This run uses the ASAP7 PDK with modified .lib files. The gates' delay, capacitance and power values were changed, so the results differ from those of the original ASAP7. The other PDK files (.lef, .gds, wire RC) are unchanged.

### src/rtl/ysyx_040729_axi_pkg.sv
// Shared AXI constants, refill FSM state encoding and beat-size helper for axi_line_fill.
package ysyx_040729_axi_pkg;

  localparam logic [1:0] AXI_BURST_INCR = 2'b01;
  localparam logic [1:0] AXI_RESP_OKAY  = 2'b00;

  typedef enum logic [1:0] {
    IDLE = 2'd0,
    AR   = 2'd1,
    R    = 2'd2,
    RESP = 2'd3
  } fill_state_e;

  function automatic int beat_bytes(input int data_width);
    return data_width / 8;
  endfunction

endpackage

### src/rtl/axi_line_fill_if.sv
// Bundle of the cache refill port and the AXI AR/R channels seen by axi_line_fill.
// master = the bridge itself; slave = cache requester plus AXI memory side.
interface axi_line_fill_if #(
  parameter int LINE_WIDTH     = 256,
  parameter int AXI_DATA_WIDTH = 64,
  parameter int AXI_ADDR_WIDTH = 32,
  parameter int AXI_ID_WIDTH   = 4
);
  logic [AXI_ADDR_WIDTH-1:0] r_addr_i;
  logic [2:0]                r_size_i;
  logic                      r_valid_i;
  logic                      r_ready_o;
  logic [LINE_WIDTH-1:0]     r_data_o;
  logic                      r_err_o;

  logic [AXI_ADDR_WIDTH-1:0] araddr;
  logic [7:0]                arlen;
  logic [2:0]                arsize;
  logic [1:0]                arburst;
  logic [AXI_ID_WIDTH-1:0]   arid;
  logic                      arvalid;
  logic                      arready;

  logic                      rvalid;
  logic                      rready;
  logic [AXI_DATA_WIDTH-1:0] rdata;
  logic [1:0]                rresp;
  logic                      rlast;
  logic [AXI_ID_WIDTH-1:0]   rid;

  modport master (
    input  r_addr_i, r_size_i, r_valid_i,
    output r_ready_o, r_data_o, r_err_o,
    output araddr, arlen, arsize, arburst, arid, arvalid,
    input  arready,
    input  rvalid, rdata, rresp, rlast, rid,
    output rready
  );

  modport slave (
    output r_addr_i, r_size_i, r_valid_i,
    input  r_ready_o, r_data_o, r_err_o,
    input  araddr, arlen, arsize, arburst, arid, arvalid,
    output arready,
    output rvalid, rdata, rresp, rlast, rid,
    input  rready
  );
endinterface

### src/rtl/axi_line_fill.sv
// Turns one I-cache refill request into one AXI4 INCR read burst and returns the assembled line.
// Define AXI_LINE_FILL_FAST_RESP_EN to return the line combinationally on the rlast beat.
module axi_line_fill
  import ysyx_040729_axi_pkg::*;
#(
  parameter int LINE_WIDTH     = 256,
  parameter int AXI_DATA_WIDTH = 64,
  parameter int AXI_ADDR_WIDTH = 32,
  parameter int AXI_ID_WIDTH   = 4
) (
  input logic clock,
  input logic reset,
  axi_line_fill_if.master bus
);

  localparam int LANES      = LINE_WIDTH / AXI_DATA_WIDTH;
  localparam int LANE_W     = (LANES > 1) ? $clog2(LANES) : 1;
  localparam int SIZE_LSB   = $clog2(beat_bytes(AXI_DATA_WIDTH));
  localparam logic [7:0] MAX_LEN = 8'(LANES - 1);

  localparam logic [1:0] ST_IDLE = IDLE;
  localparam logic [1:0] ST_AR   = AR;
  localparam logic [1:0] ST_R    = R;
  localparam logic [1:0] ST_RESP = RESP;
`ifdef AXI_LINE_FILL_FAST_RESP_EN
  localparam logic [1:0] ST_AFTER_LAST = ST_IDLE;
`else
  localparam logic [1:0] ST_AFTER_LAST = ST_RESP;
`endif

  logic [1:0]                state_q;
  logic [7:0]                cnt_q;
  logic                      err_q;
  logic [AXI_ADDR_WIDTH-1:0] araddr_q;
  logic [7:0]                arlen_q;
  logic [AXI_DATA_WIDTH-1:0] line_q [LANES];

  logic [AXI_ADDR_WIDTH-1:0] req_addr;
  logic [7:0]                req_len;
  logic [2:0]                clr_bits;
  logic                      capture;
  logic                      beat;
  logic                      in_range;
  logic                      beat_err;
  logic [LANE_W-1:0]         lane;
  logic [LINE_WIDTH-1:0]     line_packed;
  logic                      rid_unused;

  assign rid_unused = ^bus.rid;

  // Request decode: beats = 2^size / beat_bytes, at least one, capped at a full line.
  always_comb begin
    clr_bits = (bus.r_size_i > 3'(SIZE_LSB)) ? bus.r_size_i : 3'(SIZE_LSB);
    req_addr = bus.r_addr_i & ({AXI_ADDR_WIDTH{1'b1}} << clr_bits);
    if (bus.r_size_i <= 3'(SIZE_LSB)) begin
      req_len = '0;
    end else if ((bus.r_size_i - 3'(SIZE_LSB)) >= 3'(LANE_W)) begin
      req_len = MAX_LEN;
    end else begin
      req_len = 8'((1 << (bus.r_size_i - 3'(SIZE_LSB))) - 1);
    end
  end

  assign capture  = (state_q == ST_IDLE) && bus.r_valid_i;
  assign beat     = (state_q == ST_R) && bus.rvalid;
  assign in_range = cnt_q < 8'(LANES);
  assign lane     = cnt_q[LANE_W-1:0];
  // cnt+1 != arlen+1 reduces to cnt != arlen for the rlast length check.
  assign beat_err = (bus.rresp != AXI_RESP_OKAY) || !in_range ||
                    (bus.rlast && (cnt_q != arlen_q));

  always_ff @(posedge clock) begin
    if (!reset) begin
      state_q <= ST_IDLE;
      cnt_q   <= '0;
      err_q   <= 1'b0;
    end else begin
      case (state_q)
        ST_IDLE: begin
          if (bus.r_valid_i) begin
            cnt_q   <= '0;
            err_q   <= 1'b0;
            state_q <= ST_AR;
          end
        end
        ST_AR: begin
          if (bus.arready) state_q <= ST_R;
        end
        ST_R: begin
          if (beat) begin
            if (cnt_q != '1) cnt_q <= cnt_q + 8'd1;
            if (beat_err) err_q <= 1'b1;
            if (bus.rlast) state_q <= ST_AFTER_LAST;
          end
        end
        ST_RESP: state_q <= ST_IDLE;
        default: state_q <= ST_IDLE;
      endcase
    end
  end

  // AR fields are captured once and held for the whole AR phase.
  always_ff @(posedge clock) begin
    if (capture) begin
      araddr_q <= req_addr;
      arlen_q  <= req_len;
    end
  end

  always_ff @(posedge clock) begin
    if (!reset) begin
      for (int k = 0; k < LANES; k++) line_q[k] <= '0;
    end else if (capture) begin
      for (int k = 0; k < LANES; k++) line_q[k] <= '0;
    end else if (beat && in_range) begin
      line_q[lane] <= bus.rdata;
    end
  end

  always_comb begin
    line_packed = '0;
    for (int k = 0; k < LANES; k++) begin
      line_packed[k*AXI_DATA_WIDTH +: AXI_DATA_WIDTH] = line_q[k];
    end
  end

  assign bus.arvalid = (state_q == ST_AR);
  assign bus.rready  = (state_q == ST_R);
  assign bus.araddr  = araddr_q;
  assign bus.arlen   = arlen_q;
  assign bus.arsize  = 3'(SIZE_LSB);
  assign bus.arburst = AXI_BURST_INCR;
  assign bus.arid    = '0;

`ifdef AXI_LINE_FILL_FAST_RESP_EN
  logic last_beat;
  assign last_beat = beat && bus.rlast;

  always_comb begin
    bus.r_data_o = line_packed;
    if (last_beat && in_range) begin
      bus.r_data_o[lane*AXI_DATA_WIDTH +: AXI_DATA_WIDTH] = bus.rdata;
    end
  end

  assign bus.r_ready_o = last_beat;
  assign bus.r_err_o   = last_beat && (err_q || beat_err);
`else
  assign bus.r_data_o  = line_packed;
  assign bus.r_ready_o = (state_q == ST_RESP);
  assign bus.r_err_o   = (state_q == ST_RESP) && err_q;
`endif

endmodule
### src/flat_wrapper.sv
// flat-port wrapper written by rule: the top's interface ports become plain ports
module axi_line_fill_flat import ysyx_040729_axi_pkg::*;
#(
  parameter int LINE_WIDTH     = 256,
  parameter int AXI_DATA_WIDTH = 64,
  parameter int AXI_ADDR_WIDTH = 32,
  parameter int AXI_ID_WIDTH   = 4
)
  (clock, reset, bus_r_addr_i, bus_r_size_i, bus_r_valid_i, bus_r_ready_o, bus_r_data_o, bus_r_err_o, bus_araddr, bus_arlen, bus_arsize, bus_arburst, bus_arid, bus_arvalid, bus_arready, bus_rvalid, bus_rdata, bus_rresp, bus_rlast, bus_rid, bus_rready);
  axi_line_fill_if #(.LINE_WIDTH(LINE_WIDTH), .AXI_DATA_WIDTH(AXI_DATA_WIDTH), .AXI_ADDR_WIDTH(AXI_ADDR_WIDTH), .AXI_ID_WIDTH(AXI_ID_WIDTH)) bus_i ();
  input logic clock;
  input logic reset;
  input wire logic [$bits(bus_i.r_addr_i)-1:0] bus_r_addr_i;
  input wire logic [$bits(bus_i.r_size_i)-1:0] bus_r_size_i;
  input wire logic [$bits(bus_i.r_valid_i)-1:0] bus_r_valid_i;
  output wire logic [$bits(bus_i.r_ready_o)-1:0] bus_r_ready_o;
  output wire logic [$bits(bus_i.r_data_o)-1:0] bus_r_data_o;
  output wire logic [$bits(bus_i.r_err_o)-1:0] bus_r_err_o;
  output wire logic [$bits(bus_i.araddr)-1:0] bus_araddr;
  output wire logic [$bits(bus_i.arlen)-1:0] bus_arlen;
  output wire logic [$bits(bus_i.arsize)-1:0] bus_arsize;
  output wire logic [$bits(bus_i.arburst)-1:0] bus_arburst;
  output wire logic [$bits(bus_i.arid)-1:0] bus_arid;
  output wire logic [$bits(bus_i.arvalid)-1:0] bus_arvalid;
  input wire logic [$bits(bus_i.arready)-1:0] bus_arready;
  input wire logic [$bits(bus_i.rvalid)-1:0] bus_rvalid;
  input wire logic [$bits(bus_i.rdata)-1:0] bus_rdata;
  input wire logic [$bits(bus_i.rresp)-1:0] bus_rresp;
  input wire logic [$bits(bus_i.rlast)-1:0] bus_rlast;
  input wire logic [$bits(bus_i.rid)-1:0] bus_rid;
  output wire logic [$bits(bus_i.rready)-1:0] bus_rready;
  assign bus_i.r_addr_i = bus_r_addr_i;
  assign bus_i.r_size_i = bus_r_size_i;
  assign bus_i.r_valid_i = bus_r_valid_i;
  assign bus_r_ready_o = bus_i.r_ready_o;
  assign bus_r_data_o = bus_i.r_data_o;
  assign bus_r_err_o = bus_i.r_err_o;
  assign bus_araddr = bus_i.araddr;
  assign bus_arlen = bus_i.arlen;
  assign bus_arsize = bus_i.arsize;
  assign bus_arburst = bus_i.arburst;
  assign bus_arid = bus_i.arid;
  assign bus_arvalid = bus_i.arvalid;
  assign bus_i.arready = bus_arready;
  assign bus_i.rvalid = bus_rvalid;
  assign bus_i.rdata = bus_rdata;
  assign bus_i.rresp = bus_rresp;
  assign bus_i.rlast = bus_rlast;
  assign bus_i.rid = bus_rid;
  assign bus_rready = bus_i.rready;
  axi_line_fill #(.LINE_WIDTH(LINE_WIDTH), .AXI_DATA_WIDTH(AXI_DATA_WIDTH), .AXI_ADDR_WIDTH(AXI_ADDR_WIDTH), .AXI_ID_WIDTH(AXI_ID_WIDTH)) u_core (.clock(clock), .reset(reset), .bus(bus_i));
endmodule
### config.mk
export PLATFORM = asap7
export DESIGN_NAME = axi_line_fill_flat
export DESIGN_NICKNAME = d
export VERILOG_FILES = /design/src/rtl/ysyx_040729_axi_pkg.sv /design/src/rtl/axi_line_fill_if.sv /design/src/rtl/axi_line_fill.sv /design/src/flat_wrapper.sv
export SDC_FILE = /design/constraint.sdc
export NUM_CORES = 1
export LEC_CHECK = 0
export BUFFER_PORTS_ARGS = -buffer_cell BUFx2_ASAP7_75t_R
export CORE_ASPECT_RATIO = 0.6
export CORE_MARGIN = 1
export CORE_UTILIZATION = 40
export CORNER = TC
export DETAILED_ROUTE_END_ITERATION = 8
export GPL_ROUTABILITY_DRIVEN = 0
export MAX_ROUTING_LAYER = M5
export PLACE_DENSITY = 0.71
export SLEW_MARGIN = 30
export SYNTH_ARGS = -nofsm -noshare
export SYNTH_HDL_FRONTEND = slang
export SYNTH_SLANG_ARGS = --single-unit
export TC_NLDM_LIB_FILES = /design/modified/asap7sc7p5t_AO_RVT_TT_nldm_211120.lib /design/modified/asap7sc7p5t_INVBUF_RVT_TT_nldm_220122.lib /design/modified/asap7sc7p5t_OA_RVT_TT_nldm_211120.lib /design/modified/asap7sc7p5t_SIMPLE_RVT_TT_nldm_211120.lib /design/modified/asap7sc7p5t_SEQ_RVT_TT_nldm_220123.lib
### constraint.sdc
# times in ps, capacitances in fF
create_clock -name clock -period 1330 [get_ports clock]
set_input_delay 0 -clock clock [delete_from_list [all_inputs] [get_ports clock]]
set_output_delay 0 -clock clock [all_outputs]
set_load 1 [all_outputs]
### asap7_excerpts/config.mk
# From asap7/config.mk (excerpt)
# A value set with ?= is a default, which the design's own settings replace.
export DONT_USE_CELLS          = *x1p*_ASAP7* *xp*_ASAP7*
export DONT_USE_CELLS          += SDF* ICG*
export IO_PLACER_H             ?= M4
export IO_PLACER_V             ?= M5
export PLACE_DENSITY ?= 0.60
export MIN_ROUTING_LAYER       ?= M2
export MIN_CLK_ROUTING_LAYER   ?= M4
export MAX_ROUTING_LAYER       ?= M7
### asap7_excerpts/tech.lef
# From asap7/lef/asap7_tech_1x_201209.lef (excerpt)
LAYER M1
  TYPE ROUTING ;
  DIRECTION VERTICAL ;
  PITCH 0.036 ;
  WIDTH 0.018 ;
END M1
LAYER M2
  TYPE ROUTING ;
  DIRECTION HORIZONTAL ;
  WIDTH 0.018 ;
  PITCH 0.045 0.036 ;
END M2
LAYER M3
  TYPE ROUTING ;
  DIRECTION VERTICAL ;
  PITCH 0.036 ;
  WIDTH 0.018 ;
END M3
LAYER M4
  TYPE ROUTING ;
  DIRECTION HORIZONTAL ;
  PITCH 0.048 ;
  WIDTH 0.024 ;
END M4
LAYER M5
  TYPE ROUTING ;
  DIRECTION VERTICAL ;
  PITCH 0.048 ;
  WIDTH 0.024 ;
END M5
LAYER M6
  TYPE ROUTING ;
  DIRECTION HORIZONTAL ;
  PITCH 0.064 ;
  WIDTH 0.032 ;
END M6
LAYER M7
  TYPE ROUTING ;
  DIRECTION VERTICAL ;
  PITCH 0.064 ;
  WIDTH 0.032 ;
  TYPE ROUTING ;
  DIRECTION VERTICAL ;
END M7
# From asap7/lef/asap7sc7p5t_28_R_1x_220121a.lef (excerpt)
SITE asap7sc7p5t
  CLASS CORE ;
  SIZE 0.054 BY 0.270 ;
END asap7sc7p5t
### asap7_excerpts/setRC.tcl
# From asap7/setRC.tcl (excerpt)
# kohm/um and fF/um, for estimates until the routed wires are extracted.
set_layer_rc -layer M2 -resistance 4.62311E-02 -capacitance 1.84542E-01
set_layer_rc -layer M3 -resistance 3.63251E-02 -capacitance 1.53955E-01
set_layer_rc -layer M4 -resistance 2.03083E-02 -capacitance 1.89434E-01
set_layer_rc -layer M5 -resistance 1.93005E-02 -capacitance 1.71593E-01
set_layer_rc -layer M6 -resistance 1.18619E-02 -capacitance 1.76146E-01
set_layer_rc -layer M7 -resistance 1.25311E-02 -capacitance 1.47030E-01
set_wire_rc -signal -resistance 3.23151E-02 -capacitance 1.73323E-01
set_wire_rc -clock -resistance 5.13971E-02 -capacitance 1.44549E-01
### asap7_excerpts/modified/cells.lib
/* Modified .lib (not the original ASAP7 values) */
/* An excerpt, not the whole library; the values are the modified ones that the flow read. It holds,
   for a selection of cell families, the type with the most total area after synthesis of the first
   run. It also covers part of the worst setup path after layout of the first run. Some of that
   path's arcs have their delay table, with only the index points near the path's slews and loads.
   Of an arc's conditions, only those that set its delay on the path are kept. The other tables are
   samples, cut to their first index points. All files have the units and conditions of the first.
   Everything else is left out. */
/* /design/modified/asap7sc7p5t_AO_RVT_TT_nldm_211120.lib (modified) */
library (asap7sc7p5t_AO_RVT_TT_nldm_211120) {
  delay_model : table_lookup;
  capacitive_load_unit (1,ff);
  leakage_power_unit : "1pW";
  time_unit : "1ps";
  voltage_unit : "1V";
  input_threshold_pct_fall : 50;
  input_threshold_pct_rise : 50;
  nom_voltage : 0.7;
  output_threshold_pct_fall : 50;
  output_threshold_pct_rise : 50;
  slew_lower_threshold_pct_fall : 10;
  slew_lower_threshold_pct_rise : 10;
  slew_upper_threshold_pct_fall : 90;
  slew_upper_threshold_pct_rise : 90;
  lu_table_template (delay_template_7x7_x1) {
    variable_1 : input_net_transition;
    variable_2 : total_output_net_capacitance;
  }
  cell (AO32x1_ASAP7_75t_R) {
    area : 0.11664;
    leakage_power () {
      value : 98.7268;
    }
    pin (Y) {
      direction : output;
      function : "(A1 * A2 * A3) + (B1 * B2)";
      timing () {
        related_pin : "A1";
        timing_sense : positive_unate;
        timing_type : combinational;
        cell_rise (delay_template_7x7_x1) {
          index_1 ("5, 10");
          index_2 ("0.72, 1.44, 2.88");
          values ( \
            "36.2047, 42.2094, 52.73", \
            "38.3206, 44.4131, 54.9298" \
          );
        }
      }
    }
    pin (A1) {
      direction : input;
      capacitance : 0.472255;
    }
    pin (A2) {
      direction : input;
      capacitance : 0.39186;
    }
    pin (A3) {
      direction : input;
      capacitance : 0.437407;
    }
    pin (B1) {
      direction : input;
      capacitance : 0.416468;
    }
    pin (B2) {
      direction : input;
      capacitance : 0.377065;
    }
  }
}
/* /design/modified/asap7sc7p5t_INVBUF_RVT_TT_nldm_220122.lib (modified) */
library (asap7sc7p5t_INVBUF_RVT_TT_nldm_211120) {
  lu_table_template (delay_template_7x7_x1) {
    variable_1 : input_net_transition;
    variable_2 : total_output_net_capacitance;
  }
  power_lut_template (power_template_7x7_x1) {
    variable_1 : input_transition_time;
    variable_2 : total_output_net_capacitance;
  }
  cell (BUFx12f_ASAP7_75t_R) {
    area : 0.26244;
    pin (Y) {
      direction : output;
      function : "A";
      timing () {
        related_pin : "A";
        timing_sense : positive_unate;
        timing_type : combinational;
        cell_fall (delay_template_7x7_x1) {
          index_1 ("10, 20, 40, 80");
          index_2 ("23.04, 46.08");
          values ( \
            "28.3565, 36.4617", \
            "32.3759, 40.4859", \
            "39.5132, 47.7037", \
            "49.431, 57.8492" \
          );
        }
      }
    }
    pin (A) {
      direction : input;
      capacitance : 2.85831;
    }
  }
  cell (BUFx2_ASAP7_75t_R) {
    area : 0.0729;
    leakage_power () {
      value : 117.326;
    }
    pin (Y) {
      direction : output;
      function : "A";
      internal_power () {
        related_pin : "A";
        rise_power (power_template_7x7_x1) {
          index_1 ("5, 10");
          index_2 ("1.44, 2.88, 5.76");
          values ( \
            "0.123393, 0.129294, 0.134622", \
            "0.120805, 0.126216, 0.13225" \
          );
        }
      }
    }
    pin (A) {
      direction : input;
      capacitance : 0.65182;
    }
  }
  cell (BUFx6f_ASAP7_75t_R) {
    area : 0.1458;
    pin (Y) {
      direction : output;
      function : "A";
      timing () {
        related_pin : "A";
        timing_sense : positive_unate;
        timing_type : combinational;
        cell_fall (delay_template_7x7_x1) {
          index_1 ("20, 40, 80");
          index_2 ("46.08, 92.16");
          values ( \
            "54.239, 83.5525", \
            "61.5382, 90.999", \
            "71.9013, 101.255" \
          );
        }
      }
    }
    pin (A) {
      direction : input;
      capacitance : 1.4675;
    }
  }
  cell (INVx1_ASAP7_75t_R) {
    area : 0.04374;
    leakage_power () {
      value : 26.6026;
    }
    pin (Y) {
      direction : output;
      function : "!A";
      timing () {
        related_pin : "A";
        timing_sense : negative_unate;
        timing_type : combinational;
        cell_rise (delay_template_7x7_x1) {
          index_1 ("5, 10, 20");
          index_2 ("0.72, 1.44");
          values ( \
            "10.4989, 14.9587", \
            "13.223, 17.6562", \
            "17.6217, 23.2083" \
          );
        }
      }
      internal_power () {
        related_pin : "A";
        rise_power (power_template_7x7_x1) {
          index_1 ("5, 10, 20");
          index_2 ("0.72, 1.44");
          values ( \
            "0.0923978, 0.0948153", \
            "0.0883401, 0.0906209", \
            "0.0869174, 0.0883591" \
          );
        }
      }
    }
    pin (A) {
      direction : input;
      capacitance : 0.768711;
    }
  }
}
/* /design/modified/asap7sc7p5t_OA_RVT_TT_nldm_211120.lib (modified) */
library (asap7sc7p5t_OA_RVT_TT_nldm_211120) {
  lu_table_template (delay_template_7x7_x1) {
    variable_1 : input_net_transition;
    variable_2 : total_output_net_capacitance;
  }
  cell (OAI21x1_ASAP7_75t_R) {
    area : 0.11664;
    leakage_power () {
      value : 141.486;
    }
    pin (Y) {
      direction : output;
      function : "(!A1 * !A2) + (!B)";
      timing () {
        related_pin : "B";
        timing_sense : negative_unate;
        timing_type : combinational;
        when : "(!A1 * A2)";
        cell_rise (delay_template_7x7_x1) {
          index_1 ("20, 40, 80");
          index_2 ("0.72, 1.44");
          values ( \
            "11.4689, 13.9952", \
            "15.2563, 18.8555", \
            "20.4061, 25.4089" \
          );
        }
      }
    }
    pin (A1) {
      direction : input;
      capacitance : 1.10128;
    }
    pin (A2) {
      direction : input;
      capacitance : 0.942972;
    }
    pin (B) {
      direction : input;
      capacitance : 1.23818;
    }
  }
}
/* /design/modified/asap7sc7p5t_SIMPLE_RVT_TT_nldm_211120.lib (modified) */
library (asap7sc7p5t_SIMPLE_RVT_TT_nldm_211120) {
  lu_table_template (delay_template_7x7_x1) {
    variable_1 : input_net_transition;
    variable_2 : total_output_net_capacitance;
  }
  cell (AND2x2_ASAP7_75t_R) {
    area : 0.08748;
    leakage_power () {
      value : 148.288;
    }
    pin (Y) {
      direction : output;
      function : "(A * B)";
    }
    pin (A) {
      direction : input;
      capacitance : 0.594491;
    }
    pin (B) {
      direction : input;
      capacitance : 0.647376;
    }
  }
  cell (AND3x1_ASAP7_75t_R) {
    area : 0.08748;
    pin (Y) {
      direction : output;
      function : "(A * B * C)";
      timing () {
        related_pin : "A";
        timing_sense : positive_unate;
        timing_type : combinational;
        cell_fall (delay_template_7x7_x1) {
          index_1 ("80, 160, 320");
          index_2 ("0.72, 1.44");
          values ( \
            "42.8723, 47.1728", \
            "54.6041, 59.3544", \
            "69.8136, 75.2849" \
          );
        }
      }
    }
    pin (A) {
      direction : input;
      capacitance : 0.725399;
    }
    pin (B) {
      direction : input;
      capacitance : 0.680208;
    }
    pin (C) {
      direction : input;
      capacitance : 0.679317;
    }
  }
  cell (NAND2x1_ASAP7_75t_R) {
    area : 0.08748;
    leakage_power () {
      value : 81.1996;
    }
    pin (Y) {
      direction : output;
      function : "(!A) + (!B)";
      timing () {
        related_pin : "A";
        timing_sense : negative_unate;
        timing_type : combinational;
        cell_rise (delay_template_7x7_x1) {
          index_1 ("5, 10, 20");
          index_2 ("0.72, 1.44");
          values ( \
            "17.0184, 21.8797", \
            "19.8317, 24.8526", \
            "25.8311, 30.7574" \
          );
        }
      }
    }
    pin (A) {
      direction : input;
      capacitance : 0.960478;
    }
    pin (B) {
      direction : input;
      capacitance : 0.960621;
    }
  }
  cell (NOR2x1_ASAP7_75t_R) {
    area : 0.08748;
    leakage_power () {
      value : 78.7803;
    }
    pin (Y) {
      direction : output;
      function : "(!A * !B)";
      timing () {
        related_pin : "A";
        timing_sense : negative_unate;
        timing_type : combinational;
        cell_rise (delay_template_7x7_x1) {
          index_1 ("5, 10, 20");
          index_2 ("0.72, 1.44, 2.88");
          values ( \
            "15.7635, 20.5287, 29.9164", \
            "18.3173, 23.1201, 32.5566", \
            "22.372, 27.7164, 37.2034" \
          );
        }
      }
    }
    pin (A) {
      direction : input;
      capacitance : 1.28174;
    }
    pin (B) {
      direction : input;
      capacitance : 1.30199;
    }
  }
  cell (OR2x2_ASAP7_75t_R) {
    area : 0.08748;
    pin (Y) {
      direction : output;
      function : "(A) + (B)";
      timing () {
        related_pin : "B";
        timing_sense : positive_unate;
        timing_type : combinational;
        cell_fall (delay_template_7x7_x1) {
          index_1 ("40, 80, 160, 320");
          index_2 ("1.44, 2.88, 5.76");
          values ( \
            "67.8628, 74.9535, 86.639", \
            "84.9762, 92.3834, 104.438", \
            "108.331, 116.357, 128.98", \
            "138.803, 147.865, 161.821" \
          );
        }
      }
    }
    pin (A) {
      direction : input;
      capacitance : 0.673934;
    }
    pin (B) {
      direction : input;
      capacitance : 0.692616;
    }
  }
  cell (OR3x1_ASAP7_75t_R) {
    area : 0.08748;
    leakage_power () {
      value : 80.0171;
    }
    pin (Y) {
      direction : output;
      function : "(A) + (B) + (C)";
    }
    pin (A) {
      direction : input;
      capacitance : 0.786707;
    }
    pin (B) {
      direction : input;
      capacitance : 0.735572;
    }
    pin (C) {
      direction : input;
      capacitance : 0.735953;
    }
  }
  cell (TIEHIx1_ASAP7_75t_R) {
    area : 0.04374;
    leakage_power () {
      value : 0.412112;
    }
    pin (H) {
      direction : output;
      function : "1";
    }
  }
  cell (XNOR2x1_ASAP7_75t_R) {
    area : 0.17496;
    leakage_power () {
      value : 113.851;
    }
    pin (Y) {
      direction : output;
      function : "(A * B) + (!A * !B)";
      timing () {
        related_pin : "A";
        timing_sense : positive_unate;
        timing_type : combinational;
        when : "B";
        cell_rise (delay_template_7x7_x1) {
          index_1 ("5, 10");
          index_2 ("0.72, 1.44, 2.88");
          values ( \
            "33.5461, 37.3278, 43.3622", \
            "36.0444, 39.6598, 45.8329" \
          );
        }
      }
    }
    pin (A) {
      direction : input;
      capacitance : 2.02101;
    }
    pin (B) {
      direction : input;
      capacitance : 2.01675;
    }
  }
}
/* /design/modified/asap7sc7p5t_SEQ_RVT_TT_nldm_220123.lib (modified) */
library (asap7sc7p5t_SEQ_RVT_TT_nldm_220123) {
  lu_table_template (delay_template_7x7) {
    variable_1 : input_net_transition;
    variable_2 : total_output_net_capacitance;
  }
  power_lut_template (passive_power_template_7x1) {
    variable_1 : input_transition_time;
  }
  cell (DFFHQNx1_ASAP7_75t_R) {
    area : 0.2916;
    leakage_power () {
      value : 137.842;
    }
    pin (QN) {
      direction : output;
      function : "IQN";
      timing () {
        related_pin : "CLK";
        timing_sense : non_unate;
        timing_type : rising_edge;
        cell_fall (delay_template_7x7) {
          index_1 ("10, 20, 40");
          index_2 ("5.76, 11.52");
          values ( \
            "124.287, 159.352", \
            "129.853, 164.93", \
            "139.424, 174.527" \
          );
        }
      }
    }
    pin (CLK) {
      direction : input;
      capacitance : 0.460494;
      internal_power () {
        when : "(!D * !QN)";
        fall_power (passive_power_template_7x1) {
          index_1 ("5, 10");
          values ( \
            "0.344302, 0.342243" \
          );
        }
      }
    }
    pin (D) {
      direction : input;
      capacitance : 0.542057;
    }
    ff (IQN,IQNN) {
      clocked_on : "CLK";
      next_state : "!D";
    }
  }
}
The following results are with the modified .lib, not the original.
# The excerpt's cells in the synthesized netlist of the first run
[synth_cell_usage] cell="DFFHQNx1" count=303 total_area_um2=88.355
[synth_cell_usage] cell="BUFx2" count=224 total_area_um2=16.330
[synth_cell_usage] cell="INVx1" count=370 total_area_um2=16.184
[synth_cell_usage] cell="OAI21x1" count=130 total_area_um2=15.163
[synth_cell_usage] cell="AO32x1" count=129 total_area_um2=15.047
[synth_cell_usage] cell="OR3x1" count=138 total_area_um2=12.072
[synth_cell_usage] cell="AND2x2" count=32 total_area_um2=2.799
[synth_cell_usage] cell="NOR2x1" count=11 total_area_um2=0.962
[synth_cell_usage] cell="NAND2x1" count=10 total_area_um2=0.875
[synth_cell_usage] cell="AND3x1" count=9 total_area_um2=0.787
[synth_cell_usage] cell="BUFx6f" count=2 total_area_um2=0.292
[synth_cell_usage] cell="XNOR2x1" count=1 total_area_um2=0.175
[synth_cell_usage] cell="OR2x2" count=1 total_area_um2=0.087
[synth_cell_usage] cell="TIEHIx1" count=1 total_area_um2=0.044
[synth_cell_usage] cell="types not in the excerpt (18)" count=78 total_area_um2=7.932
[synth_cell_usage] cell="all cells" count=1439 total_area_um2=177.103

# Slew, load and delay along the final worst setup path of the first run
# Extracted parasitics: loads include the wires, and delays are computed at the effective capacitance, not at the whole load.
[layout_path_start] path_type="register to register" launch_clk_at_ps=105.7
[layout_arcs] cell="DFFHQNx1" pins="CLK to QN" edge_in_out="rise to fall" input_wire_delay_ps=0.0 input_transition_ps=23.8 load_fF=8.96 cell_delay_ps=150.4 out_arrival_ps=256.1
[layout_arcs] cell="AND3x1" pins="A to Y" edge_in_out="fall to fall" input_wire_delay_ps=1.8 input_transition_ps=131.7 load_fF=0.82 cell_delay_ps=51.1 out_arrival_ps=308.9
[layout_arcs] cell="BUFx3" pins="A to Y" edge_in_out="fall to fall" input_wire_delay_ps=0.1 input_transition_ps=17.4 load_fF=35.60 cell_delay_ps=63.6 out_arrival_ps=372.6
[layout_arcs] cell="OR2x2" pins="B to Y" edge_in_out="fall to fall" input_wire_delay_ps=5.6 input_transition_ps=110.3 load_fF=1.18 cell_delay_ps=92.4 out_arrival_ps=470.6
[layout_arcs] cell="BUFx3" pins="A to Y" edge_in_out="fall to fall" input_wire_delay_ps=0.1 input_transition_ps=27.7 load_fF=6.47 cell_delay_ps=36.0 out_arrival_ps=506.7
[layout_arcs] cell="BUFx12f" pins="A to Y" edge_in_out="fall to fall" input_wire_delay_ps=0.5 input_transition_ps=23.1 load_fF=24.56 cell_delay_ps=30.4 out_arrival_ps=537.6
[layout_arcs] cell="BUFx12f" pins="A to Y" edge_in_out="fall to fall" input_wire_delay_ps=10.2 input_transition_ps=40.3 load_fF=25.51 cell_delay_ps=35.7 out_arrival_ps=583.5
[layout_arcs] cell="BUFx6f" pins="A to Y" edge_in_out="fall to fall" input_wire_delay_ps=11.4 input_transition_ps=44.7 load_fF=70.42 cell_delay_ps=52.9 out_arrival_ps=647.8
[layout_arcs] cell="OR3x1" pins="B to Y" edge_in_out="fall to fall" input_wire_delay_ps=59.8 input_transition_ps=207.1 load_fF=1.38 cell_delay_ps=123.6 out_arrival_ps=831.2
[layout_arcs] cell="OAI21x1" pins="B to Y" edge_in_out="fall to rise" input_wire_delay_ps=0.1 input_transition_ps=41.6 load_fF=0.70 cell_delay_ps=15.3 out_arrival_ps=846.6
[layout_capture] t_arrival_ps=846.7 required_time_ps=1409.5 setup_slack_ps=562.8

The following results are with the modified .lib, not the original.
==> metrics.cfg, run 1 <==
[outcome]
status=finished clean

[floorplanning]
num_rows=60
core_area_um2=439
initial_core_util_pct=40.3
die-area_um2=534
die-width_um=29.2
ios=420
die_h_um=18.3

[timing]
period_minus_slack_ps=767
finalSetupViolations=0
final.setup_skew_ps=11.6
slew_viol_final=0
hold_ws_ps=0.961
max_slew.worst_pin.slew_ps=224
max_slew_margin_pct=30.1
fin_setup_tns_ps=0
fin_crit_sh_pct=57.7
hold_violations=0
max_freq_ghz=1.30
rsz0062_at_grt=false

[global_routing]
grt_first_pass_wirelength_mm=7.46
track_usage_pct=13.9
grt_pass1_vias=14100
grt_overflow=0
grt_start_max_net_pins=77

[critical_path]
crit_buf_inv=5
rr_worst_depth=9
slowest_stage=DFFHQNx1
criticalPathCategory=flip-flop to flip-flop
end_kind=flip-flop
required_ps=1410
cp_top_family=simple AND/OR/NAND/NOR gates
start_kind=flip-flop
r2r_start=u_core.state_q[0]
worst-path-max-fanout=76
arrival_ps=847
reg2reg_setup_slack_ps=563
max_stage_delay_ps=150
path_cells=AND3x1 -> BUFx3 -> OR2x2 -> BUFx3 -> BUFx12f -> BUFx12f -> BUFx6f -> OR3x1 -> OAI21x1
r2r_end=u_core.line_q[3][60]

[pwr]
comb_power_share_pct=15.3
pwr-share-clk_pct=40.2
p_leak_uw=0.182
p_sw_share_pct=34.0
p_per_area_nw_per_um2=1630
seq_power_share_pct=44.5
power_switching_uw=130
peakVddDrop_mv=1.27
internal_power_uw=251

[clocking]
cts-root-buf=BUFx8
cts_buffers=14
clock_path_buffers=3
post_cts.repair.setup_buffers=0
clk_latency_ps=106
clk_pin_slew_ps=24
cts_sinks=303
htree_num_levels=1
cts_tree=built

[placed_design]
io_buffer_count=399
detailed_place_hpwl_mm=3.09
placed_area_um2=195
place_inst=1781

[layout]
diodes=0
utilization_pct=53.2
area_growth_pct=31.9
stdcell_count=2251
layout.nets=2203
fillers=1914
drive_gt1_share_pct=44.7
final_area_um2=234

[logic_synthesis]
synthCells=1439
syn-cell-area_um2=177
ys_seq_area_share_pct=49.9
synth_cell_types=32
synthSimpleGateAreaFrac_pct=10.7
synth_xor_xnor_area_share_pct=0.0988
synthAdderAreaFrac_pct=0
synth-seq-cells=303
synth_comb_area_leader=compound AO/OA/AOI/OAI gates
ys_warn_count=1
synth-compound-area-share_pct=20.3
avgSynthCellArea_um2=0.123

[detailed_routing]
ant_nets=0
first_pass_iters=4
wirelength_mm=5.08
wl_per_cell_um=2.26
drt-initial-drc-count=372
num_vias=15200
drc=0
via_per_inst=6.76

[run]
max-cap-violations=0

[worst_hold_path]
holdPathEnd=u_core.err_q
hp-class=input port to flip-flop
holdPathStages=5
hp-start=bus_rresp[1]

[synth_stat cells]
library cell / number / share of area [%]
BUFx2: 224 / 9.2
OR2x2: 1 / 0.049
AO221x1: 1 / 0.082
OA211x2: 3 / 0.20
AOI22x1: 1 / 0.082
TIELOx1: 1 / 0.025
OA21x2: 7 / 0.40
OAI22x1: 3 / 0.25
AND3x2: 1 / 0.058
AO32x1: 129 / 8.5
AO222x2: 1 / 0.099
XNOR2x1: 1 / 0.099
AND4x1: 2 / 0.12
AO21x2: 1 / 0.058
DFFHQNx1: 303 / 50
OAI21x1: 130 / 8.6
OR4x1: 2 / 0.12
BUFx8: 1 / 0.099
BUFx3: 8 / 0.40
AOI21x1: 4 / 0.26
OR3x1: 138 / 6.8
AO21x1: 33 / 1.6
NAND2x1: 10 / 0.49
AND3x1: 9 / 0.44
BUFx6f: 2 / 0.16
AND2x2: 32 / 1.6
INVx1: 370 / 9.1
OR4x2: 1 / 0.066
AND4x2: 6 / 0.40
NOR2x1: 11 / 0.54
TIEHIx1: 1 / 0.025
AO22x1: 2 / 0.15
[repair_timing]
action                                 4_1_cts  5_1_grt
resized for setup                            0        0
endpoints found under the hold margin      293       29
hold buffers                               363       81
[cell families after synthesis]
group | count (synthesis)
AO/OA/AOI/OAI | 315
AND/OR/NAND/NOR | 213
buffers and inverters | 605
flip-flops | 303
other | 2
XOR/XNOR | 1
[state kept, by name (all words and copies together), names as in the netlist]
| register | cells |
|---|---|
| u_core.state_q | 2 |
| u_core.line_q | 256 |
| u_core.bus.arlen | 7 |
| u_core.cnt_q | 8 |
| u_core.err_q | 1 |
| u_core.bus.araddr | 29 |
[worst register-to-register path: stages, from the launching register on]
cell and delay (ps):
DFFHQNx1 150, AND3x1 53, BUFx3 64, OR2x2 98
BUFx3 36, BUFx12f 31, BUFx12f 46, BUFx6f 64
OR3x1 183, OAI21x1 15
[power by group through the flow]
stage               Sequential, µW  Combinational, µW  Clock [µW]
floorplan                      175               27.8           0
global placement               176               38.8           0
detailed placement             176               39.3           0
CTS                            169               52.1         154
global route                   170               60.7         162
finish                         170               58.1         153
[routing by layer]
| layer | vias up | global-route usage, % | wire [µm] |
|---|---|---|---|
| M1 | 5764 | - | - |
| M2 | 7834 | 23.1 | 1710 |
| M3 | 1257 | 21.0 | 2400 |
| M4 | 368 | 4.88 | 657 |
| M5 | 0 | 3.32 | 310 |
| M6 | 0 | - | 0 |
| M7 | - | - | 0 |
[stage by stage]
stage	setup slack, ps	total power, µW
3_5_place_dp	630	216
6_report	563	381
4_1_cts	601	375
2_1_floorplan	802	203
3_3_place_gp	641	215
5_1_grt	572	392
[placed cells by master (no fill, tap or decap), types with 3 or more instances in the layout]
cell,instances
AND2x2,32
AND3x1,9
AND4x2,6
AO21x1,33
AO32x1,129
AOI21x1,4
BUFx16f,13
BUFx2,843
BUFx3,14
BUFx6f,5
BUFx8,4
DFFHQNx1,303
INVx1,370
INVx3,3
NAND2x1,10
NOR2x1,11
OA211x2,3
OA21x2,7
OAI21x1,130
OAI22x1,3
OR3x1,138
TIEHIx1,3
TIELOx1,10
[worst max path at each step]
stage / startpoint / to / slack (ps) / cells past startpoint
floorplan: u_core.cnt_q[3] / u_core.cnt_q[2] / 802 / 6
global placement: u_core.state_q[0] / u_core.line_q[1][56] / 641 / 7
detailed placement: u_core.state_q[0] / u_core.line_q[1][56] / 630 / 7
CTS: u_core.state_q[0] / u_core.line_q[3][32] / 601 / 8
global route: u_core.state_q[0] / u_core.line_q[3][60] / 572 / 9
finish: u_core.state_q[0] / u_core.line_q[3][60] / 563 / 9
[layout make-up]
type	count	area, µm²	share of cell area (%)
Inverter	370	16.2	6.93
Sequential cell	303	88.4	37.8
Multi-Input combinational cell	529	55.0	23.5
Tap cell	151	4.40	1.88
Clock inverter	4	0.306	0.131
Tie cell	13	0.569	0.243
Timing Repair Buffer	861	63.5	27.2
Clock buffer	20	5.31	2.27
(Power assumes the default switching activity.)
==> run 2, diff against run 1 <==
--- a/config.mk
+++ b/config.mk
@@ -13,7 +13,7 @@
 export DETAILED_ROUTE_END_ITERATION = 8
 export GPL_ROUTABILITY_DRIVEN = 0
 export MAX_ROUTING_LAYER = M5
-export PLACE_DENSITY = 0.71
+export PLACE_DENSITY = 0.74
 export SLEW_MARGIN = 30
 export SYNTH_ARGS = -nofsm -noshare
 export SYNTH_HDL_FRONTEND = slang
==> constraint.sdc (replaced) <==
# times in ps, capacitances in fF
create_clock -name clock -period 680 [get_ports clock]
set_input_delay 0 -clock clock [delete_from_list [all_inputs] [get_ports clock]]
set_output_delay 0 -clock clock [all_outputs]
set_load 1 [all_outputs]
The following results are with the modified .lib, not the original.
==> metrics.cfg, run 2 (synthesis gave the netlist of run 1 again) <==
[critical_path]
required_ps=764  ; -646 ps
start_kind=flip-flop
worst-path-max-fanout=33  ; -57%
r2r_end=u_core.line_q[1][32]
reg2reg_setup_slack_ps=75  ; -487 ps
criticalPathCategory=flip-flop to flip-flop
end_kind=flip-flop
arrival_ps=688  ; -159 ps
r2r_start=u_core.state_q[1]
rr_worst_depth=7  ; -2

[timing]
period_minus_slack_ps=605  ; -163 ps
max_freq_ghz=1.65  ; +27%
hold_violations=0  ; unchanged
rsz0062_at_grt=false
max_slew.worst_pin.slew_ps=192  ; -31.3 ps
finalSetupViolations=0  ; unchanged
fin_setup_tns_ps=0  ; unchanged
final.setup_skew_ps=10.4  ; -1.13 ps
hold_ws_ps=3.92  ; +2.96 ps
setup_ws_ps=75.4  ; -487 ps
max_slew_margin_pct=39.9  ; +9.8 points
slew_viol_final=0  ; unchanged
fin_crit_sh_pct=88.9  ; +31 points

[clocking]
htree_num_levels=1  ; unchanged
cts_sinks=303  ; unchanged
post_cts.repair.setup_buffers=0  ; unchanged
post_cts_resized=0  ; unchanged
cts-root-buf=BUFx8
clock_path_buffers=3  ; unchanged
clk_pin_slew_ps=23  ; about the same
cts_buffers=14  ; unchanged
cts_tree=built
clk_latency_ps=104  ; -2 ps

[layout]
drive_gt1_share_pct=44.9  ; +0.24 points
diodes=0  ; unchanged
area_growth_pct=32.2
final_common_cell=BUFx2
largest_register_ffs=256  ; unchanged
layout.nets=2213  ; +0.45%
top_register=u_core.line_q
layout_common_cells=844 x BUFx2, 370 x INVx1, 303 x DFFHQNx1, 138 x OR3x1, 130 x OAI21x1

[floorplanning]
num_rows=60  ; unchanged
die-width_um=29.2  ; unchanged
die-area_um2=534  ; unchanged
die_h_um=18.3  ; unchanged
initial_core_util_pct=40.3  ; unchanged
ios=420  ; unchanged
core_area_um2=439  ; unchanged

[pwr]
p_leak_uw=0.183  ; +0.74%
peakVddDrop_mv=2.31  ; +82%
p_per_area_nw_per_um2=3140  ; +93%

[detailed_routing]
drt-m2-wl_mm=1.69  ; -1.0%
routed-wl-m4_um=665  ; +1.2%
wl_m3_mm=2.48  ; +3.2%
drt-initial-drc-count=378  ; +1.6%
num_vias=15300  ; +0.18%
wl_per_cell_um=2.30  ; +1.9%
drc=0  ; unchanged
first_pass_iters=4  ; unchanged
ant_nets=0  ; unchanged
via_per_inst=6.75  ; -0.22%
wirelength_mm=5.20  ; +2.3%

[worst_hold_path]
holdPathEnd=u_core.err_q
hp-class=input port to flip-flop
holdPathStages=5  ; unchanged
hp-start=bus_rresp[1]

[outcome]
status=finished clean

[global_routing]
grt_pass1_vias=14400  ; +2.1%
grt_first_pass_wirelength_mm=7.61  ; +2.1%
grt_overflow=0  ; unchanged
track_usage_pct=14.2  ; +0.32 points
grt_start_max_net_pins=74  ; -3.9%

[placed_design]
place_ws_ps=122  ; -508 ps
io_buffer_count=399  ; unchanged
detailed_place_hpwl_mm=3.19  ; +3.2%

[run]
max-cap-violations=0  ; unchanged

run 2: changes by cell type in the layout (fill, tap and decap cells not counted), sizes merged:
cell  change
BUF       +9
run 2: power by group:
part	switching (µW)	internal [µW]
Combinational	66.1	48.8
Sequential	5.77	325
Clock	178	111
run 2: area by class of cell:
| cell class | instances | area (µm²) |
|---|---|---|
| inverter | 370 | 16.2 |
| tap | 151 | 4.40 |
| fill | 1916 | 205 |
| clock inverter | 4 | 0.306 |
| multi-input combinational | 529 | 55.0 |
| tie | 13 | 0.569 |
| timing repair buffer | 871 | 64.4 |
| clock buffer | 19 | 5.02 |
| sequential | 303 | 88.4 |
run 2: metrics by stage:
stage               util (%)  total power (µW)  cell area (µm²)  std cells
finish                  53.3               735              234       2260
global route            53.3               756              234       2260
CTS                     52.0               727              228       2179
detailed placement      44.7               423              196       1792
global placement        44.7               422              196       1790
floorplan                  -               397              178       1450
run 2: metal layers:
| layer | global-route usage (%) | vias to the layer above | part of all wire (%) |
|---|---|---|---|
| M7 | - | - | 0 |
| M6 | - | 0 | 0 |
| M5 | 4.16 | 0 | 6.9 |
| M4 | 4.42 | 361 | 13 |
| M3 | 22.0 | 1282 | 48 |
| M2 | 22.9 | 7823 | 32 |
| M1 | - | 5784 | - |
run 2: repair_timing:
action | in CTS | in global routing
hold buffers | 364 | 81
endpoints found under the hold margin | 294 | 27
setup endpoints to repair | 0 | 0
run 2: worst max-delay path, cell delays in order (launching register included):
cell and delay, ps:
DFFHQNx1 145, INVx1 70, AND4x2 96, NAND2x1 34, OR3x1 92, BUFx6f 46, OAI21x1 31, BUFx2 28
run 2: worst max-delay path by stage:
| stage | startpoint | end | slack [ps] | cells past startpoint |
|---|---|---|---|---|
| floorplan | u_core.cnt_q[3] | u_core.cnt_q[2] | 152 | 6 |
| global placement | u_core.cnt_q[3] | u_core.cnt_q[2] | 128 | 5 |
| detailed placement | u_core.cnt_q[3] | u_core.cnt_q[2] | 122 | 5 |
| CTS | u_core.state_q[1] | u_core.line_q[1][31] | 89 | 7 |
| global route | u_core.state_q[1] | u_core.line_q[1][32] | 59 | 7 |
| finish | u_core.state_q[1] | u_core.line_q[1][32] | 75 | 7 |
==> run 3, diff against run 2 <==
--- a/config.mk
+++ b/config.mk
@@ -5,6 +5,7 @@
 export SDC_FILE = /design/constraint.sdc
 export NUM_CORES = 1
 export LEC_CHECK = 0
+export ABC_AREA = 1
 export BUFFER_PORTS_ARGS = -buffer_cell BUFx2_ASAP7_75t_R
 export CORE_ASPECT_RATIO = 0.6
 export CORE_MARGIN = 1
@@ -12,6 +13,7 @@
 export CORNER = TC
 export DETAILED_ROUTE_END_ITERATION = 8
 export GPL_ROUTABILITY_DRIVEN = 0
+export HOLD_SLACK_MARGIN = 5.0
 export MAX_ROUTING_LAYER = M5
 export PLACE_DENSITY = 0.74
 export SLEW_MARGIN = 30
The following results are with the modified .lib, not the original.
==> metrics.cfg, run 3 <==
[logic_synthesis]
netlist.area_leader.share_pct=50.6  ; +0.72 points
avgSynthCellArea_um2=0.132  ; +6.9%
synth.largest_area_cell=DFFHQNx1
syn-cell-area_um2=175  ; -1.4%
synthCells=1327  ; -7.8%
synth-seq-cells=303  ; unchanged
synth.most_common_cell=INVx1
synth_cell_types=28  ; -13%
ys_warn_count=1  ; unchanged
synth_ff_type=DFFHQNx1
synthTopCellsByArea=DFFHQNx1 51%, OAI22x1 11%, INVx1 9.5%
async_flop_share_pct=0  ; unchanged
synthTopCellsByCount=380 x INVx1, 303 x DFFHQNx1, 143 x NAND2x1
ys_seq_area_share_pct=50.6  ; +0.72 points

[floorplanning]
core_area_um2=428  ; -2.5%
num_rows=59  ; -1.7%
die-width_um=29.0  ; -0.66%
initial_core_util_pct=40.8  ; +0.43 points
die_h_um=18.2  ; -0.63%
ios=420  ; unchanged
die-area_um2=527  ; -1.3%

[layout]
stdcell_count=2366  ; +4.7%
diodes=0  ; unchanged
layout_common_cells=916 x BUFx2, 379 x INVx1, 303 x DFFHQNx1, 143 x NAND2x1, 142 x OAI21x1
area_growth_pct=41.5
layout.nets=2321  ; +4.9%
fillers=1870  ; -2.4%
utilization_pct=57.7  ; +4.4 points
largest_register_ffs=256  ; unchanged
drive_gt1_share_pct=46.2  ; +1.3 points
top_register=u_core.line_q
final_common_cell=BUFx2

[detailed_routing]
first_pass_iters=5  ; +1
wl_per_cell_um=2.13  ; -7.4%
drt-m2-wl_mm=1.75  ; +3.4%
drt-initial-drc-count=245  ; -35%
drc=0  ; unchanged
wirelength_mm=5.04  ; -3.0%
wl_m3_mm=2.41  ; -2.9%
routed-wl-m4_um=561  ; -16%
num_vias=14800  ; -2.7%
ant_nets=0  ; unchanged
via_per_inst=6.27  ; -7.1%

[clocking]
post_cts_resized=0  ; unchanged
clk_latency_ps=103  ; about the same
cts_buffers=14  ; unchanged
htree_num_levels=1  ; unchanged
cts_tree=built
clock_path_buffers=3  ; unchanged
post_cts.repair.setup_buffers=0  ; unchanged
clk_pin_slew_ps=26  ; +3 ps
cts-root-buf=BUFx8
cts_sinks=303  ; unchanged

[critical_path]
arrival_ps=739  ; +51 ps
worst-path-max-fanout=33  ; unchanged
slowest_stage=DFFHQNx1
start_kind=flip-flop
r2r_start=u_core.state_q[1]
worst-path-stages=9  ; +2
path_cells=INVx3 -> AND3x1 -> INVx2 -> NOR2x1 -> AOI21x1 -> BUFx3 -> NAND2x1 -> OAI21x1 -> BUFx2
crit_buf_inv=4  ; +1
end_kind=flip-flop
required_ps=774  ; +10 ps
cp_top_family=buffers and inverters
rr_worst_depth=9  ; +2
criticalPathCategory=flip-flop to flip-flop
max_stage_delay_ps=148  ; +4 ps
crit_start=u_core.state_q[1]

[worst_hold_path]
hp-class=input port to flip-flop
holdPathStages=7  ; +2
hp-start=bus_rresp[0]

[timing]
final.setup_skew_ps=8.93  ; -1.49 ps
max_slew_margin_pct=39.9  ; about the same
fin_setup_tns_ps=0  ; unchanged
finalSetupViolations=0  ; unchanged
fin_crit_sh_pct=94.9  ; +6.0 points
max_freq_ghz=1.55  ; -6.3%
hold_violations=0  ; unchanged
slew_viol_final=0  ; unchanged
rsz0062_at_grt=false
max_slew.worst_pin.slew_ps=192  ; -0.106 ps
period_minus_slack_ps=645  ; +40.6 ps
hold_ws_ps=2.67  ; -1.25 ps

[placed_design]
io_buffer_count=399  ; unchanged
detailed_place_hpwl_mm=3.13  ; -1.9%
place_inst=1826  ; +1.9%

[run]
max-cap-violations=0  ; unchanged

[global_routing]
grt_start_max_net_pins=65  ; -12%
grt_first_pass_wirelength_mm=7.20  ; -5.5%
grt_overflow=0  ; unchanged
track_usage_pct=13.8  ; -0.42 points
grt_pass1_vias=13800  ; -4.3%

[pwr]
power.total_uw=779  ; +5.9%
p_per_area_nw_per_um2=3150  ; +0.37%
peakVddDrop_mv=2.86  ; +24%
p_leak_uw=0.193  ; +5.4%

[outcome]
status=finished clean

run 3: routing by layer:
metal	up-vias	track usage, %	share of wire, %
M7	-	-	0
M6	0	-	0
M5	0	3.32	6.4
M4	365	3.53	11
M3	1072	21.3	48
M2	7644	23.5	35
M1	5750	-	-
run 3: layout make-up:
type	count	area, µm²	area share [%]
tap	148	4.32	1.75
clock buffer	22	5.38	2.18
clock inverter	2	0.160	0.0649
inverter	384	16.9	6.85
multi-input combinational	558	62.3	25.2
tie	13	0.569	0.230
timing repair buffer	936	69.1	28.0
sequential	303	88.4	35.8
run 3: power by group:
part / internal (µW) / switching (µW)
logic: 58.7 / 89.4
clock network: 117 / 179
registers: 327 / 7.76
run 3: cell families after synthesis:
kind of cell | synth area share (%)
buffers and inverters | 13.7
other | 0.0501
AO/OA/AOI/OAI | 23.2
AND/OR/NAND/NOR | 12.4
flip-flops | 50.6
run 3: stage by stage:
stage	setup slack (ps)	area, µm²
after floorplan	161	175
after global placement	91.7	204
after detailed placement	86.1	204
after CTS	55.7	237
after global routing	13.2	247
final	34.9	247
run 3: worst register-to-register path: cells and delay by family (launching register included):
| kind | cells | stage delay (ps) |
|---|---|---|
| AND/OR/NAND/NOR | 3 | 220 |
| buffers and inverters | 4 | 210 |
| flip-flops | 1 | 148 |
| AO/OA/AOI/OAI | 2 | 59 |
run 3: repair_timing:
action / 4_1_cts / 5_1_grt
hold buffers: 371 / 145
hold endpoints to repair: 298 / 69
endpoints found under the setup margin: 0 / 0
run 3: worst paths after layout:
| path | to | slack (ps) |
|---|---|---|
| worst max-delay path | u_core.line_q[2][26] | 35 |
| worst min register to register | u_core.line_q[3][22] | 87 |
| worst max register to register | u_core.line_q[2][26] | 35 |
| worst min-delay path | u_core.err_q | 3 |
